File: src/rtl/mem_arbiter.sv
// mem_arbiter: shares one memory port between an instruction-fetch port and a
// load/store port. One transaction is outstanding at a time:
// IDLE (grant) -> ACCESS (MEM_LATENCY cycles) -> RESP (one-cycle rvalid).
//
// Handshake: a requester holds req_i until it sees gnt_o high in the same
// cycle; its address/data are sampled on that edge and ignored afterwards.
// The response is a single-cycle rvalid_o pulse on the owning port,
// MEM_LATENCY+1 cycles after the grant.
//
// Optional feature: define ARB_RR_EN to break ties toward the port that was
// not granted last. Without it, the data port always wins a tie.
module mem_arbiter #(
  parameter int ADDR_WIDTH  = 32,
  parameter int DATA_WIDTH  = 32,
  parameter int MEM_LATENCY = 2
) (
  input  logic                  clk,
  input  logic                  rst_n,
  input  logic                  if_req_i,
  input  logic [ADDR_WIDTH-1:0] if_addr_i,
  output logic                  if_gnt_o,
  output logic                  if_rvalid_o,
  output logic [DATA_WIDTH-1:0] if_rdata_o,
  input  logic                  d_req_i,
  input  logic                  d_we_i,
  input  logic                  d_byte_i,
  input  logic [ADDR_WIDTH-1:0] d_addr_i,
  input  logic [DATA_WIDTH-1:0] d_wdata_i,
  output logic                  d_gnt_o,
  output logic                  d_rvalid_o,
  output logic [DATA_WIDTH-1:0] d_rdata_o,
  output logic                  mem_req_o,
  output logic                  mem_we_o,
  output logic                  mem_byte_o,
  output logic [ADDR_WIDTH-1:0] mem_addr_o,
  output logic [DATA_WIDTH-1:0] mem_wdata_o,
  input  logic [DATA_WIDTH-1:0] mem_rdata_i,
  output logic                  busy_o
);

  typedef enum logic [1:0] {
    IDLE   = 2'd0,
    ACCESS = 2'd1,
    RESP   = 2'd2
  } state_t;

  // Counter only needs to hold MEM_LATENCY-1.
  localparam int CNT_W = (MEM_LATENCY > 1) ? $clog2(MEM_LATENCY) : 1;
  localparam logic [CNT_W-1:0] CNT_LOAD = CNT_W'(MEM_LATENCY - 1);

  // Owner encoding: 1 = data port, 0 = fetch port.
  localparam logic OWN_IF = 1'b0;
  localparam logic OWN_D  = 1'b1;

  state_t                state_q, state_d;
  logic [CNT_W-1:0]      cnt_q, cnt_d;
  logic                  owner_q, owner_d;
  logic [ADDR_WIDTH-1:0] addr_q, addr_d;
  logic                  we_q, we_d;
  logic                  byte_q, byte_d;
  logic [DATA_WIDTH-1:0] wdata_q, wdata_d;
  logic [DATA_WIDTH-1:0] rdata_q, rdata_d;
  logic                  pick_d;
`ifdef ARB_RR_EN
  logic                  last_q, last_d;
`endif

  // Arbitration: decide which port wins when the FSM is idle.
  always_comb begin
    pick_d = d_req_i;
`ifdef ARB_RR_EN
    if (d_req_i && if_req_i) pick_d = (last_q == OWN_IF);
`endif
    d_gnt_o  = rst_n && (state_q == IDLE) && d_req_i && pick_d;
    if_gnt_o = rst_n && (state_q == IDLE) && if_req_i && !pick_d;
  end

  // Next-state logic: latch the winner on grant, count latency, respond.
  always_comb begin
    state_d = state_q;
    cnt_d   = cnt_q;
    owner_d = owner_q;
    addr_d  = addr_q;
    we_d    = we_q;
    byte_d  = byte_q;
    wdata_d = wdata_q;
    rdata_d = rdata_q;
`ifdef ARB_RR_EN
    last_d  = last_q;
`endif
    unique case (state_q)
      IDLE: begin
        if (d_gnt_o) begin
          owner_d = OWN_D;
          addr_d  = d_addr_i;
          we_d    = d_we_i;
          byte_d  = d_byte_i;
          wdata_d = d_wdata_i;
          cnt_d   = CNT_LOAD;
          state_d = ACCESS;
`ifdef ARB_RR_EN
          last_d  = OWN_D;
`endif
        end else if (if_gnt_o) begin
          owner_d = OWN_IF;
          addr_d  = if_addr_i;
          we_d    = 1'b0;
          byte_d  = 1'b0;
          wdata_d = '0;
          cnt_d   = CNT_LOAD;
          state_d = ACCESS;
`ifdef ARB_RR_EN
          last_d  = OWN_IF;
`endif
        end
      end
      ACCESS: begin
        if (cnt_q == '0) begin
          // Stores return a zero word so rdata never carries stale bus data.
          rdata_d = we_q ? '0 : mem_rdata_i;
          state_d = RESP;
        end else begin
          cnt_d = cnt_q - 1'b1;
        end
      end
      RESP: begin
        state_d = IDLE;
      end
      default: begin
        state_d = IDLE;
      end
    endcase
  end

  // State and datapath registers with synchronous active-low reset.
  always_ff @(posedge clk) begin
    if (!rst_n) begin
      state_q <= IDLE;
      cnt_q   <= '0;
      owner_q <= OWN_D;
      addr_q  <= '0;
      we_q    <= 1'b0;
      byte_q  <= 1'b0;
      wdata_q <= '0;
      rdata_q <= '0;
`ifdef ARB_RR_EN
      last_q  <= OWN_D;
`endif
    end else begin
      state_q <= state_d;
      cnt_q   <= cnt_d;
      owner_q <= owner_d;
      addr_q  <= addr_d;
      we_q    <= we_d;
      byte_q  <= byte_d;
      wdata_q <= wdata_d;
      rdata_q <= rdata_d;
`ifdef ARB_RR_EN
      last_q  <= last_d;
`endif
    end
  end

  // Memory port and response outputs decoded from registered state.
  always_comb begin
    mem_req_o   = (state_q == ACCESS);
    mem_we_o    = (state_q == ACCESS) && we_q;
    mem_byte_o  = (state_q == ACCESS) && byte_q;
    mem_addr_o  = (state_q == ACCESS) ? addr_q  : '0;
    mem_wdata_o = (state_q == ACCESS) ? wdata_q : '0;
    if_rvalid_o = (state_q == RESP) && (owner_q == OWN_IF);
    d_rvalid_o  = (state_q == RESP) && (owner_q == OWN_D);
    if_rdata_o  = rdata_q;
    d_rdata_o   = rdata_q;
    busy_o      = (state_q != IDLE);
  end

endmodule

File: config.mk
export PLATFORM = asap7
export DESIGN_NAME = mem_arbiter
export DESIGN_NICKNAME = d
export VERILOG_FILES = /design/src/rtl/mem_arbiter.sv
export SDC_FILE = /design/constraint.sdc
export NUM_CORES = 1
export LEC_CHECK = 0
export ABC_CLOCK_PERIOD_IN_PS = 800
export BUFFER_PORTS_ARGS = -buffer_cell BUFx3_ASAP7_75t_R
export CAP_MARGIN = 0
export CORE_MARGIN = 1.2
export CORE_UTILIZATION = 43
export CORNER = WC
export CTS_CLUSTER_SIZE = 10
export DETAILED_ROUTE_END_ITERATION = 16
export HOLD_SLACK_MARGIN = 10.0
export PLACE_DENSITY = 0.81
export RECOVER_POWER = 100
export SYNTH_ARGS = -nofsm -noshare
export SYNTH_HDL_FRONTEND = slang
export SYNTH_SLANG_ARGS = --single-unit
File: constraint.sdc
# times in ps, capacitances in fF
create_clock -name clk -period 800 [get_ports clk]
set_clock_uncertainty 10 [all_clocks]
set_input_delay 80 -clock clk [delete_from_list [all_inputs] [get_ports clk]]
set_output_delay 80 -clock clk [all_outputs]
set_load 5 [all_outputs]
File: asap7_excerpts/config.mk
# From asap7/config.mk (excerpt)
# The design's config.mk overrides what is set with ?=.
export DONT_USE_CELLS          = *x1p*_ASAP7* *xp*_ASAP7*
export DONT_USE_CELLS          += SDF* ICG*
export MIN_ROUTING_LAYER       ?= M2
export MIN_CLK_ROUTING_LAYER   ?= M4
export MAX_ROUTING_LAYER       ?= M7
File: asap7_excerpts/tech.lef
# From asap7/lef/asap7_tech_1x_201209.lef (excerpt)
LAYER M2
  TYPE ROUTING ;
  DIRECTION HORIZONTAL ;
  WIDTH 0.018 ;
  PITCH 0.045 0.036 ;
END M2
LAYER M3
  TYPE ROUTING ;
  DIRECTION VERTICAL ;
  PITCH 0.036 ;
  WIDTH 0.018 ;
END M3
LAYER M4
  TYPE ROUTING ;
  DIRECTION HORIZONTAL ;
  PITCH 0.048 ;
  WIDTH 0.024 ;
END M4
LAYER M5
  TYPE ROUTING ;
  DIRECTION VERTICAL ;
  PITCH 0.048 ;
  WIDTH 0.024 ;
END M5
LAYER M6
  TYPE ROUTING ;
  DIRECTION HORIZONTAL ;
  PITCH 0.064 ;
  WIDTH 0.032 ;
END M6
LAYER M7
  TYPE ROUTING ;
  DIRECTION VERTICAL ;
  PITCH 0.064 ;
  WIDTH 0.032 ;
  TYPE ROUTING ;
  DIRECTION VERTICAL ;
END M7
# From asap7/lef/asap7sc7p5t_28_R_1x_220121a.lef (excerpt)
SITE asap7sc7p5t
  CLASS CORE ;
  SIZE 0.054 BY 0.270 ;
END asap7sc7p5t
File: asap7_excerpts/setRC.tcl
# From asap7/setRC.tcl (excerpt)
# Resistance in kohm and capacitance in fF, per um of wire. Final timing uses extracted values instead.
set_layer_rc -layer M2 -resistance 4.62311E-02 -capacitance 1.84542E-01
set_layer_rc -layer M3 -resistance 3.63251E-02 -capacitance 1.53955E-01
set_layer_rc -layer M4 -resistance 2.03083E-02 -capacitance 1.89434E-01
set_layer_rc -layer M5 -resistance 1.93005E-02 -capacitance 1.71593E-01
set_layer_rc -layer M6 -resistance 1.18619E-02 -capacitance 1.76146E-01
set_layer_rc -layer M7 -resistance 1.25311E-02 -capacitance 1.47030E-01
set_wire_rc -signal -resistance 3.23151E-02 -capacitance 1.73323E-01
set_wire_rc -clock -resistance 5.13971E-02 -capacitance 1.44549E-01
File: asap7_excerpts/cells.lib
/* Parts of the Liberty data used for synthesis and timing (excerpt, values as in the source).
   Cells: for some kinds of gate, the type with the most total area after synthesis (run 1). Some
   cells of the worst setup path after layout (run 1) are included. Some of that path's arcs have
   their delay table, with only the index points near the path's slews and loads. The other tables
   are samples, cut to their first index points. Units and nominal conditions, the same in each
   file, are given once. Other cells, attributes and tables are omitted. */
/* asap7/lib/NLDM/asap7sc7p5t_AO_RVT_SS_nldm_211120.lib.gz */
library (asap7sc7p5t_AO_RVT_SS_nldm_211120) {
  delay_model : table_lookup;
  capacitive_load_unit (1,ff);
  leakage_power_unit : "1pW";
  time_unit : "1ps";
  voltage_unit : "1V";
  nom_temperature : 100;
  nom_voltage : 0.63;
  operating_conditions (PVT_0P63V_100C) {
    process : 1;
    temperature : 100;
    voltage : 0.63;
  }
  cell (AOI221x1_ASAP7_75t_R) {
    area : 0.20412;
    leakage_power () {
      value : 1776.63;
    }
    pin (Y) {
      direction : output;
      function : "(!A1 * !B1 * !C) + (!A1 * !B2 * !C) + (!A2 * !B1 * !C) + (!A2 * !B2 * !C)";
    }
    pin (A1) {
      direction : input;
      capacitance : 0.820883;
    }
    pin (A2) {
      direction : input;
      capacitance : 0.775728;
    }
    pin (B1) {
      direction : input;
      capacitance : 0.822134;
    }
    pin (B2) {
      direction : input;
      capacitance : 0.782233;
    }
    pin (C) {
      direction : input;
      capacitance : 0.816621;
    }
  }
}
/* asap7/lib/NLDM/asap7sc7p5t_INVBUF_RVT_SS_nldm_220122.lib.gz */
library (asap7sc7p5t_INVBUF_RVT_SS_nldm_211120) {
  lu_table_template (delay_template_7x7_x1) {
    variable_1 : input_net_transition;
    variable_2 : total_output_net_capacitance;
  }
  cell (BUFx3_ASAP7_75t_R) {
    area : 0.08748;
    pin (Y) {
      direction : output;
      function : "A";
      timing () {
        related_pin : "A";
        timing_sense : positive_unate;
        timing_type : combinational;
        cell_rise (delay_template_7x7_x1) {
          index_1 ("160, 320");
          index_2 ("23.04, 46.08, 92.16");
          values ( \
            "105.991, 155.123, 253.688", \
            "125.284, 174.562, 273.628" \
          );
        }
      }
    }
    pin (A) {
      direction : input;
      capacitance : 0.587707;
    }
  }
  cell (INVx2_ASAP7_75t_R) {
    area : 0.05832;
    pin (Y) {
      direction : output;
      function : "!A";
      timing () {
        related_pin : "A";
        timing_sense : negative_unate;
        timing_type : combinational;
        cell_fall (delay_template_7x7_x1) {
          index_1 ("20, 40, 80, 160");
          index_2 ("11.52, 23.04, 46.08");
          values ( \
            "37.7325, 65.6073, 121.241", \
            "45.5291, 73.4547, 129.268", \
            "60.842, 88.9141, 143.928", \
            "84.1483, 119.386, 175.811" \
          );
        }
      }
    }
    pin (A) {
      direction : input;
      capacitance : 1.10936;
    }
  }
}
/* asap7/lib/NLDM/asap7sc7p5t_OA_RVT_SS_nldm_211120.lib.gz */
library (asap7sc7p5t_OA_RVT_SS_nldm_211120) {
  cell (OA31x2_ASAP7_75t_R) {
    area : 0.2187;
    leakage_power () {
      value : 2575.97;
    }
    pin (Y) {
      direction : output;
      function : "(A1 * B1) + (A2 * B1) + (A3 * B1)";
    }
    pin (A1) {
      direction : input;
      capacitance : 0.82115;
    }
    pin (A2) {
      direction : input;
      capacitance : 0.825409;
    }
    pin (A3) {
      direction : input;
      capacitance : 1.00409;
    }
    pin (B1) {
      direction : input;
      capacitance : 0.466158;
    }
  }
}
/* asap7/lib/NLDM/asap7sc7p5t_SEQ_RVT_SS_nldm_220123.lib */
library (asap7sc7p5t_SEQ_RVT_SS_nldm_220123) {
  lu_table_template (delay_template_7x7) {
    variable_1 : input_net_transition;
    variable_2 : total_output_net_capacitance;
  }
  power_lut_template (passive_power_template_7x1) {
    variable_1 : input_transition_time;
  }
  cell (DFFHQNx1_ASAP7_75t_R) {
    area : 0.2916;
    leakage_power () {
      value : 3148.24;
    }
    pin (QN) {
      direction : output;
      function : "IQN";
    }
    pin (CLK) {
      direction : input;
      capacitance : 0.446638;
      internal_power () {
        when : "(!D * !QN)";
        fall_power (passive_power_template_7x1) {
          index_1 ("5, 10");
          values ( \
            "0.451302, 0.449199" \
          );
        }
      }
    }
    pin (D) {
      direction : input;
      capacitance : 0.524726;
    }
    ff (IQN,IQNN) {
      clocked_on : "CLK";
      next_state : "!D";
    }
  }
  cell (DFFHQNx3_ASAP7_75t_R) {
    area : 0.32076;
    pin (QN) {
      direction : output;
      function : "IQN";
      timing () {
        related_pin : "CLK";
        timing_sense : non_unate;
        timing_type : rising_edge;
        cell_rise (delay_template_7x7) {
          index_1 ("40, 80");
          index_2 ("2.88, 5.76, 11.52");
          values ( \
            "105.84, 117.481, 135.908", \
            "116.293, 127.937, 146.354" \
          );
        }
      }
    }
    pin (CLK) {
      direction : input;
      capacitance : 0.447474;
    }
    pin (D) {
      direction : input;
      capacitance : 0.52504;
    }
    ff (IQN,IQNN) {
      clocked_on : "CLK";
      next_state : "!D";
    }
  }
}
/* asap7/lib/NLDM/asap7sc7p5t_SIMPLE_RVT_SS_nldm_211120.lib.gz */
library (asap7sc7p5t_SIMPLE_RVT_SS_nldm_211120) {
  lu_table_template (delay_template_7x7_x1) {
    variable_1 : input_net_transition;
    variable_2 : total_output_net_capacitance;
  }
  cell (NOR2x1_ASAP7_75t_R) {
    area : 0.08748;
    leakage_power () {
      value : 1352.53;
    }
    pin (Y) {
      direction : output;
      function : "(!A * !B)";
      timing () {
        related_pin : "B";
        timing_sense : negative_unate;
        timing_type : combinational;
        cell_fall (delay_template_7x7_x1) {
          index_1 ("80, 160, 320");
          index_2 ("0.72, 1.44, 2.88");
          values ( \
            "27.8939, 35.2207, 46.3748", \
            "38.4387, 48.4326, 64.1508", \
            "53.7454, 67.3051, 89.0294" \
          );
        }
      }
    }
    pin (A) {
      direction : input;
      capacitance : 0.940205;
    }
    pin (B) {
      direction : input;
      capacitance : 0.955654;
    }
  }
}
## Use of the excerpt's cells after synthesis (run 1)

Cells by type:

| cell | count | total area (um2) |
|---|---|---|
| DFFHQNx1 | 102 | 29.743 |
| OA31x2 | 33 | 7.217 |
| AOI221x1 | 31 | 6.328 |
| NOR2x1 | 66 | 5.774 |
| BUFx3 | 18 | 1.575 |
| INVx2 | 5 | 0.292 |
| types not in the excerpt (22) | 399 | 36.683 |
| total | 654 | 87.611 |

## Worst setup path after layout (run 1), arc by arc

Loads are pin plus wire capacitance. Wire resistance can move a delay away from a plain table lookup.

| launch | value |
|---|---|
| kind | register to output |
| launch clock arrival | 97.1 ps |

Arcs:

| cell | arc | transitions | wire delay to the input (ps) | slew at the input (ps) | load capacitance (fF) | cell delay (ps) |
|---|---|---|---|---|---|---|
| DFFHQNx3 | CLK -> QN | rise -> rise | 0.0 | 47.7 | 3.30 | 109.5 |
| INVx2 | A -> Y | rise -> fall | 0.3 | 46.1 | 20.91 | 69.2 |
| NAND2x1 | B -> Y | fall -> rise | 2.7 | 116.9 | 9.85 | 111.6 |
| BUFx3 | A -> Y | rise -> rise | 1.1 | 169.2 | 32.78 | 117.9 |
| NOR2x1 | B -> Y | rise -> fall | 20.7 | 187.1 | 0.90 | 43.6 |
| BUFx2 | A -> Y | fall -> fall | 0.1 | 45.3 | 5.38 | 52.7 |

| end of the path | value |
|---|---|
| arrival | 627.1 ps |
| data required time | 710.0 ps |
| slack | 82.9 ps |

==> summary by stage, run 1 <==
Worst setup path
At the worst endpoint, the required time is 710 ps. The startpoint identified for the worst register-to-register timing path is state_q[1]. The kind of start point of the critical path is a flop. For this design, the slowest cell found on the critical path is BUFx3_ASAP7_75t_R. Data arrives at the worst endpoint at about 630 ps. The largest stage delay on the critical path is around 120 ps. Traced cell by cell, the critical path runs through INVx2, NAND2x1, BUFx3, NOR2x1, BUFx2. The critical path capture point type is an output port. The reg-to-reg endpoint is addr_q[2]. Of all nets on the critical path, the largest fanout is 34.

The critical path class is reg -> out. The internal reg-to-reg setup slack is about 120 ps. Measured in cells, the most critical reg-to-reg path has a length of 3.

STA
The total of endpoints with negative setup slack in the final report is 0. Setup repair after global routing left no endpoint under its margin. The worst pin sits at a relative slew slack of -0.529. The worst-margin pin slew is slightly below 500 ps. The time the worst path needs with I/O delays and setup is approximately 700 ps. The fmax is around 1400 MHz.

Summed over all failing endpoints, the final setup total negative slack is 0 ps. The share of the clock period used by the worst path is 0.896. The final-report hold violation count is 0.

The number of max-slew violations in the final report was 62.

Power
The total power divided by cell area is between 2000 and 3000 mW/mm². The share of total power dissipated in combinational logic is 0.268. The maximum vdd ir drop is around 0.0012 V. The design draws around 300 µW. Of the total power, registers draw 0.454.

Of the total power, the share spent switching nets is 0.313. The share of total power dissipated in the clock network is 0.278. In this run the static leakage power is roughly 1.4 µW.

The switching power total is 92.5 µW. The internal power of the cells is between 200 and 250 µW.

Finish
The final cell area excluding filler cells is around 110 µm². The number of antenna diodes in the final layout is 0. The fraction of final layout cells with drive strength greater than 1 is 0.514. The final layout contains around 1000 nets.

Relative to the synthesized area, the layout overhead comes to 27.3%.

Drt
The DRC marker count from the first detailed-route iteration is approximately 140. Using the TritonRoute via totals, the vias-per-cell ratio works out to between 7 and 8. For this block, the via count after detailed routing is about 7200.

For this run, design rule violations remaining after detail routing come to 0. The highest routed metal layer is M5. After detailed routing, the M4 layer carries 243 µm of wire. The remaining number of nets flagged by the antenna check after routing is 0. The final layout contains routed wiring with a total length of between 2 and 2.5 mm.

The wire length on M3 is between 1 and 1.5 mm. The routed length on M2 is a little under 900 µm. For this run, the detailed router's first-pass iteration total came to 3.

The routed wirelength normalized by instance count is roughly 2.3 µm.

Floorplanning
The floorplan step defined a core boundary enclosing 199 µm². The overall die width is approximately 17 µm. The total number of placement rows is 52. The die covers 278 µm². For this configuration, the core starts out at a cell density of 0.439. The height of the die is about 17 µm. between 200 and 300 I/O pins were placed.

Clocking
After clock tree synthesis, the clock-pin slew on the worst setup and hold paths is roughly 50 ps. The clock tree synthesis step divided the H-tree into 3 levels. The longest clock path from root to sink contains 2 buffers. The root buffer cell is BUFx4_ASAP7_75t_R. The total number of clock tree sinks is slightly above 100.

Clock latency on the worst-skew pair, taken at its later pin, is ~98 ps. The number of cells upsized or downsized after cts is 0. The number of setup buffers added after CTS is 0.

The CTS buffer count is 9. The TritonCTS clock tree is done. The hold-fix buffer count after cts is 65.

Synthesis
The cell area that synthesis handed to floorplanning was a little under 90 µm². The register area share after synthesis is 0.339. Dividing the synthesized area by the synthesized cell count gives 0.134 µm². In the synthesized netlist, the number of instances is roughly 650. The total nets after synthesis is between 700 and 800. Counting flops and latches in the post-synthesis netlist gives between 100 and 150. For this run, the number of Yosys warnings is 1. The synthesized netlist contains 28 unique library cells.

Placement
The standard cell area after detailed placement is roughly 110 µm². The final weighted congestion of routability-driven global placement is roughly 0.55. The number of buffers added on ports is 269. Summed over all nets, the half-perimeter wirelength after detailed placement is 1.58 mm.

Global routing
The remaining global-route overflow is 0. In the global route stage, overall resource usage came out at 0.0986. The via count of the first global-routing pass came to between 6000 and 7000.

The first global-routing pass estimated 3.58 mm of wire. The maximum number of pins on one net before global-route repair is approximately 70.

Job
The tool flagged a number of max-cap violations equal to 0.

Worst hold path
The hold-critical path endpoint is addr_q[27]. The startpoint of the tightest hold check path is if_addr_i[27]. Counting instances, the worst hold path has a depth of 4.

The path type of the worst min-delay path is in -> reg.

Status
The run finished, with violations left. The checks that failed: max-slew violations.
[routing by layer]
metal | vias up | GRT usage
M5 | 0 | 0.0355
M1 | 2765 | -
M4 | 149 | 0.0387
M6 | 0 | 0
M2 | 3725 | 0.227
M3 | 530 | 0.183
M7 | - | 0
[power by group through the flow]
stage / Combinational (µW) / Sequential [µW] / Clock (µW)
2_1_floorplan: 57.9 / 138 / 0
3_3_place_gp: 76.5 / 139 / 0
3_5_place_dp: 77.1 / 139 / 0
4_1_cts: 81.6 / 134 / 82.7
5_1_grt: 82.8 / 134 / 85.9
6_report: 79.2 / 134 / 82.1
[worst max path at each step]
stage	start	endpoint	cells after the start	slack [ps]
after CTS	state_q[0]	mem_addr_o[1]	5	134
after detailed placement	state_q[0]	addr_q[8]	5	237
final	state_q[0]	mem_addr_o[2]	5	83
after global routing	state_q[0]	mem_wdata_o[2]	5	52
after global placement	state_q[0]	addr_q[4]	5	245
after floorplan	state_q[1]	mem_addr_o[22]	5	411
[synth_stat cells (all sizes together)]
cell    instances  area share
BUF           103        0.10
DFFHQN        102        0.34
INV            71       0.036
NOR2           66       0.066
NAND2          37       0.038
AOI21          35       0.047
AO21           34       0.034
OA21           33       0.038
OA31           33       0.082
AND5           32       0.043
AOI221         31       0.072
OA211          31       0.041
OAI21          31       0.041
AND3            6      0.0073
AND2            2      0.0020
AND4            2      0.0023
AO32            1      0.0013
AOI211          1      0.0020
NAND3           1      0.0033
OR2             1      0.0020
OR3             1      0.0010
[layout by cell type (no fill, tap or decap), drive strengths merged]
cell,netlist,final
AOI221,31,31
AND5,32,32
NOR2,66,66
OA211,31,31
AND2,2,2
AND4,2,2
AND3,6,6
AO32,1,1
NAND2,37,37
DFFHQN,102,102
OAI21,31,31
OR2,1,1
AOI211,1,1
OR3,1,1
AOI21,35,35
NAND3,1,1
INV,71,74
AO21,34,34
OA21,33,33
CKINVDC,0,1
BUF,103,358
OA31,33,33
[registers in the layout (all words and copies together), names as in the netlist]
register and flops:
addr_q 32, d_rdata_o 32, wdata_q 32, state_q 2, byte_q 1, cnt_q 1
owner_q 1, we_q 1
[logic make-up (layout without fill, tap and decap cells)]
logic type	count (synthesis)	count (layout)	synth area share
flops	102	102	0.339
compound gates	230	230	0.359
buf+inv	174	433	0.136
simple gates	148	148	0.165
[critical path: cells and delay by family (launching register included)]
family / cells / cell delay, ps
buffers and inverters: 3 / 240
AND/OR/NAND/NOR: 2 / 155
flip-flops: 1 / 110
[area by class of cell]
type	instances	area [µm²]
clock buffers	12	1.87
clock inverters	4	0.583
fillers	1006	87.8
inverters	71	3.21
multi-input cells	378	45.8
flip-flops and latches	102	29.8
well taps	104	3.03
repair buffers	346	27.3
[through the flow]
step	setup slack [ps]	cells	util	hold WS, ps
2_1_floorplan	411	654	-	79.1
3_3_place_gp	245	936	0.534	83.3
3_5_place_dp	237	936	0.534	82.4
4_1_cts	134	1017	0.570	16.1
5_1_grt	51.7	1017	0.559	14.9
6_report	82.9	1017	0.559	21.3
(Power assumes the default switching activity.)
==> run 2: changes to the inputs <==
ABC_CLOCK_PERIOD_IN_PS = 660   (was 800)
clock period = 660 ps   (was 800 ps; I/O delays follow)
==> run 2 against run 1 <==
Effect of this change: the flow now finishes without violations; first-iteration DRC count increased by 8.5%; worst hold slack worse by 6.7 ps; final area increased by 6.5%; clock-buffer cell count fell by 3; critical path depth unchanged; non-clock buffer count rose by 99; sequential share of layout area down 1.6 points; register-to-register slack got worse by 28 ps; die area is the same; global-route usage is 0.59 points higher.
==> summary by stage, run 2 (synthesis gave the netlist of run 1 again) <==
STA
The total of endpoints with negative setup slack in the final report is 0. Of the available clock period, the critical path in the final layout requires 0.950. Counting I/O delays and the setup requirement, the final critical path takes roughly 630 ps. Headroom to the max-slew limit came out at 0.219. Setup repair after global routing left no endpoint under its margin. The number of max-slew violations in the final report is 0. The worst-case setup margin in the final layout is between 30 and 40 ps.

The fmax is 1590 MHz. The worst-margin pin slew is about 250 ps. The final-report hold violation count came to 0. Setup total negative slack on the finished layout was measured at 0 ps.

Global routing
Across every metal layer, demand over resource in global routing totals 0.104. The wire length of the first global-routing pass is 3.75 mm. The maximum number of pins on one net before global-route repair is 69.

After global routing the overflow that remains totals 0. The via count of the first global-routing pass is 7190.

Worst setup path
The number of cells on the worst reg-to-reg path is 4. The internal reg-to-reg setup slack is 93 ps. The critical path in this run is classified as reg -> out. The startpoint identified for the worst register-to-register timing path is state_q[0]. STA classifies the critical path startpoint as a flop. STA puts the critical path data required time at between 500 and 600 ps. The arrival time at the worst endpoint is about 550 ps. The worst-path maximum fanout is 49. The reg-to-reg endpoint is addr_q[22]. STA classifies the critical path endpoint as an output port.

The critical path ends at mem_addr_o[5]. The critical path startpoint is state_q[0].

Placement
The total instance count after detailed placement is 940. At the placement stage, the worst setup path has a slack of between 100 and 150 ps. In this run the tool buffered the top-level ports with between 200 and 300 buffer cells.

The HPWL after detailed placement is about 1.6 mm. At the end of routability-driven placement, the weighted congestion stood at ~0.54.

Floorplanning
In this run the standard cell core region covers between 150 and 200 µm². For this configuration, the core starts out at a cell density of 0.439. The floorplan step defined a die boundary enclosing around 280 µm².

In this run the count of I/O pins placed on the die edge is 270. The total number of placement rows is 52. The die is ~17 µm tall. The overall die width is about 17 µm.

Status
The flow ran to the end, and the final reports show no timing, DRC or antenna violations.

Drt
After detailed routing, the M3 layer carries approximately 1.2 mm of wire. The via density per instance is between 6 and 7. The DRC marker count from the first detailed-route iteration is roughly 150.

After detailed routing, the average wire length per cell comes to 2.22 µm. For this block, the routed nets add up to approximately 2.5 mm of wire. The total via count after detailed routing is roughly 7800. The M4 wirelength from detailed routing is roughly 300 µm. The first TritonRoute pass finished after 4 iterations. Once detail routing completed, the nets flagged for antenna violations numbered 0. After detailed routing, the wire length on M2 is 858 µm. The final routed DRC violation total is 0.

Power
The internal power of the cells is 229 µW. Of the total power, the share spent switching nets is 0.342. Of the total power, combinational logic draws 0.296. The total power is between 300 and 400 µW. The maximum vdd ir drop is approximately 0.0012 V.

For this design the static power due to leakage is around 1.5 µW. The clock group share of total power is 0.237. In this run the power density over the cells is 2940 mW/mm². The analysis attributes to net switching a power of ~120 µW. The part of the power in registers is 0.467.

Clocking
The total number of clock tree sinks is 102. The CTS buffer count is 9. The root buffer cell is BUFx4_ASAP7_75t_R.

The maximum buffer depth of the clock tree is 2. The latest clock arrival within the worst-skew pair is 100 ps. The clock tree synthesis step divided the H-tree into 3 levels.

The post-CTS setup buffer count is 0. The TritonCTS clock tree is done. The clock transition at the registers of the reported paths is roughly 52 ps.

Finish
In the final layout, the share of cells above drive strength 1 is 0.564. The synthesis-to-finish area growth is 35.6%. The final standard cell count with taps included and fillers excluded is around 1100.

The core utilization of the finished layout is 0.596. After the last flow step, the layout net total stands at about 1100. In the layout the commonest cells are BUFx2_ASAP7_75t_R, BUFx3_ASAP7_75t_R, DFFHQNx1_ASAP7_75t_R, INVx1_ASAP7_75t_R, NOR2x1_ASAP7_75t_R. The library cell used most frequently in the layout, excluding fill and tap cells, is BUFx2_ASAP7_75t_R. The number of antenna repair diodes is 0.

The layout has around 1000 filler cells.

Worst hold path
The startpoint of the tightest hold check path is d_addr_i[18]. The path type of the worst min-delay path is in -> reg.

Job
Across the run, the number of max-cap violations was 0.
[run 2: cell count changes in the layout (fill, tap and decap cells not counted), sizes merged]
cell	before	now
BUF	358	454
CKINVDC	1	3
INV	74	75
[run 2: worst min path at each step]
stage	slack, ps	depth (start not counted)	endpoint
floorplan	65	2	addr_q[0]
finish	15	4	addr_q[18]
global route	10	4	addr_q[17]
CTS	10	4	addr_q[7]
detailed placement	82	1	addr_q[1]
global placement	83	1	addr_q[21]
[run 2: layout make-up]
| type | count | area (µm²) | area share |
|---|---|---|---|
| timing repair buffer | 445 | 34.6 | 0.291 |
| sequential | 102 | 29.8 | 0.251 |
| clock inverter | 7 | 1.39 | 0.0117 |
| clock buffer | 9 | 0.919 | 0.00773 |
| multi-input combinational | 378 | 45.9 | 0.387 |
| tap | 104 | 3.03 | 0.0255 |
| inverter | 71 | 3.21 | 0.0270 |
[run 2: critical path: stages (launching register included)]
cell	delay, ps
DFFHQNx3_ASAP7_75t_R	160
INVx2_ASAP7_75t_R	37
NAND2x2_ASAP7_75t_R	23
BUFx5_ASAP7_75t_R	94
NOR2x1_ASAP7_75t_R	44
BUFx2_ASAP7_75t_R	54
[run 2: what timing repair did]
action / in CTS / in global routing
endpoints found under the setup margin: 0 / 0
hold buffers: 139 / 21
hold endpoints to repair: 75 / 21
gates resized for setup: 0 / 0
[run 2: metrics by stage]
stage | cell area [µm²] | hold WS, ps
after floorplan | 87.6 | 65.5
after global placement | 107 | 83.2
after detailed placement | 107 | 81.9
after CTS | 119 | 10.0
after global routing | 119 | 10.5
final | 119 | 14.7
[run 2: metal layers]
metal  global-route usage  vias up  part of all wire
M1                      -     2963                 -
M2                  0.221     4036              0.35
M3                  0.201      623              0.48
M4                 0.0471      140              0.12
M5                 0.0439        0             0.057
M6                      0        0                 0
M7                      0        -                 0
[run 2: power groups by stage]
stage	sequential [µW]	combinational, µW	clock [µW]
6_report	163	104	82.9
3_3_place_gp	169	91.9	0
3_5_place_dp	169	92.7	0
4_1_cts	163	104	83.9
5_1_grt	164	108	87.9
2_1_floorplan	168	70.1	0
==> run 3: changes to the inputs <==
BUFFER_PORTS_ARGS = -buffer_cell BUFx4_ASAP7_75t_R   (was -buffer_cell BUFx3_ASAP7_75t_R)
CORE_MARGIN = default   (was 1.2)
==> run 3 against run 2 <==
Effect of this change: non-clock buffer count shrank 96; first-iteration DRC count grew 37%; maximum frequency shrank 2.4%; clock-buffer cell count grew 3; global-route usage shrank 0.46 points; wire length shrank 10%; sequential share of layout area grew 0.42 points; critical path type unchanged; largest cell class unchanged; largest power group unchanged.
==> summary by stage, run 3 (synthesis gave the netlist of run 1 again) <==
Drt
Dividing the detail-routed wire length by the instance count gives 2.18 µm. For this run, design rule violations remaining after detail routing come to 0. In this run, the number of DRC markers left after iteration 0 of detailed routing was 211.

The via density per instance is ~7.0. The number of search-and-repair iterations in the first detailed-routing pass is 4. The final routed wirelength across all metal layers is 2.23 mm. The routed layout has approximately 7000 vias. The remaining number of nets flagged by the antenna check after routing is 0.

Global routing
The first global-routing pass estimated approximately 3.4 mm of wire. The total routing usage reported by global routing is 0.0999. The via count of the first global-routing pass came to roughly 6800. The maximum number of pins on one net before global-route repair is 69. The remaining global-route overflow is 0.

Worst setup path
The signal on the critical path passes through INVx2, NAND2x2, BUFx6f, NOR2x1, BUFx4. The critical path class is reg -> out. The arrival time at the worst endpoint is ~570 ps. The critical path capture point type is an output port.

The worst-path maximum fanout is 67. The largest stage delay on the critical path is ~160 ps. The worst register-to-register path has a setup slack of approximately 74 ps. The required time of the worst setup path is between 500 and 600 ps. The worst setup path is launched from a flop. Among all stages on the critical path, the largest delay is contributed by DFFHQNx3_ASAP7_75t_R.

Job
The tool flagged a number of max-cap violations equal to 0.

STA
The final sum of negative setup slack is 0 ps. The worst-margin pin slew is roughly 250 ps. The clock period could shrink to around 640 ps.

The total of endpoints with negative setup slack in the final report is 0. The number of max-slew violations in the final report is 0. In the finished design, the share of the clock period the worst path needs comes to 0.974. The fmax is about 1600 MHz. Setup repair after global routing left no endpoint under its margin. Headroom to the max-slew limit came out at 0.233.

The final-report hold violation count came to 0.

Placement
The total instance count after detailed placement is about 940. Detailed placement finished with a half-perimeter wire length of about 1.5 mm. The final weighted congestion of routability-driven global placement is about 0.56.

Buffers placed on the I/O ports in this run total about 270.

Clocking
The root buffer cell chosen for the clock tree is BUFx4_ASAP7_75t_R. The clock passes through at most 2 buffers. The total number of clock tree sinks is about 100. Clock tree synthesis inserted a total of 9 buffers. The clock transition at the registers of the reported paths is ~48 ps.

TritonCTS built the clock tree. In this run the number of H-tree levels came out at 3. Once the clock tree was built, the resizer swapped 0 gates to a different size. The later pin in the worst-skew pair is clocked with a latency of between 90 and 100 ps.

Floorplanning
The total number of placement rows is 52. The effective utilization at floorplan is 0.439. The height of the die is roughly 16 µm. The floorplan core area is 199 µm². In this run the count of I/O pins placed on the die edge is between 200 and 300. The area of the die is around 260 µm².

The overall die width is roughly 16 µm.

Power
For this design the static power due to leakage is between 1.5 and 2 µW. The maximum vdd ir drop is around 0.0012 V. The total power divided by cell area is between 2000 and 3000 mW/mm².

Finish
From synthesis to final layout, the design area changed by 33.3%. The finished layout holds roughly 1000 standard cells, fillers aside. The most frequent standard cell in the layout excluding fill and tap cells is BUFx4_ASAP7_75t_R. In the final layout, the share of cells above drive strength 1 is 0.515. In the layout the commonest cells are BUFx4_ASAP7_75t_R, DFFHQNx1_ASAP7_75t_R, BUFx2_ASAP7_75t_R, INVx1_ASAP7_75t_R, NOR2x1_ASAP7_75t_R. At the end of the flow, the number of nets in the layout was 1045.

0 antenna diodes ended up in the layout.

Status
The flow ran to the end, and the final reports show no timing, DRC or antenna violations.

Worst hold path
The path class of the tightest hold or removal check is in -> reg.
[run 3: cell count changes in the layout (fill, tap and decap cells not counted), moves of 2 or more]
cell                delta
BUFx4_ASAP7_75t_R    +269
BUFx6f_ASAP7_75t_R     +2
BUFx3_ASAP7_75t_R    -135
BUFx4f_ASAP7_75t_R     +2
BUFx2_ASAP7_75t_R    -228
BUFx5_ASAP7_75t_R      -3
[run 3: final cells by class]
cell class / count / area [µm²]
Clock buffer: 12 / 1.22
Fill cell: 945 / 82.6
Multi-Input combinational cell: 378 / 45.7
Inverter: 71 / 3.21
Sequential cell: 102 / 29.8
Clock inverter: 4 / 0.365
Timing Repair Buffer: 349 / 33.4
Tap cell: 104 / 3.03
[run 3: power breakdown]
group          switching [µW]  internal, µW  leakage [µW]  total [µW]
logic                    52.7          47.3          1.39         101
clock network            49.2          27.5        0.0256        76.7
registers                6.78           156         0.274         163
[run 3: final timing paths]
path,from,end,depth (start not counted)
setup reg to reg,state_q[0],addr_q[5],4
hold / removal,if_addr_i[27],addr_q[27],4
setup / recovery,state_q[0],mem_addr_o[3],5
hold reg to reg,addr_q[16],addr_q[16],1
[run 3: metal layers]
metal / vias to the layer above / wire (µm) / global-route usage
M1: 2772 / - / -
M7: - / 0 / 0
M3: 495 / 1010 / 0.189
M4: 138 / 242 / 0.0393
M5: 0 / 135 / 0.0420
M6: 0 / 0 / 0
M2: 3738 / 837 / 0.219
[run 3: stage by stage]
stage	util	cell area (µm²)	hold slack (ps)	power, µW	setup WS, ps
2_1_floorplan	-	87.6	65.5	238	285
3_3_place_gp	0.556	111	82.4	265	135
3_5_place_dp	0.556	111	81.7	266	139
4_1_cts	0.587	117	18.6	344	20.4
5_1_grt	0.586	117	17.1	351	9.16
6_report	0.586	117	22.2	341	17.5
[run 3: worst max-delay path, delay by kind of cell (launching register included)]
family	cells	cell delay [ps]
buffers and inverters	3	193
DFF	1	159
and+or+nand+nor	2	73
[run 3: what timing repair did]
| item | 4_1_cts | 5_1_grt |
|---|---|---|
| setup buffers | 0 | 0 |
| hold buffers | 65 | 0 |
| hold endpoints to repair | 65 | 0 |
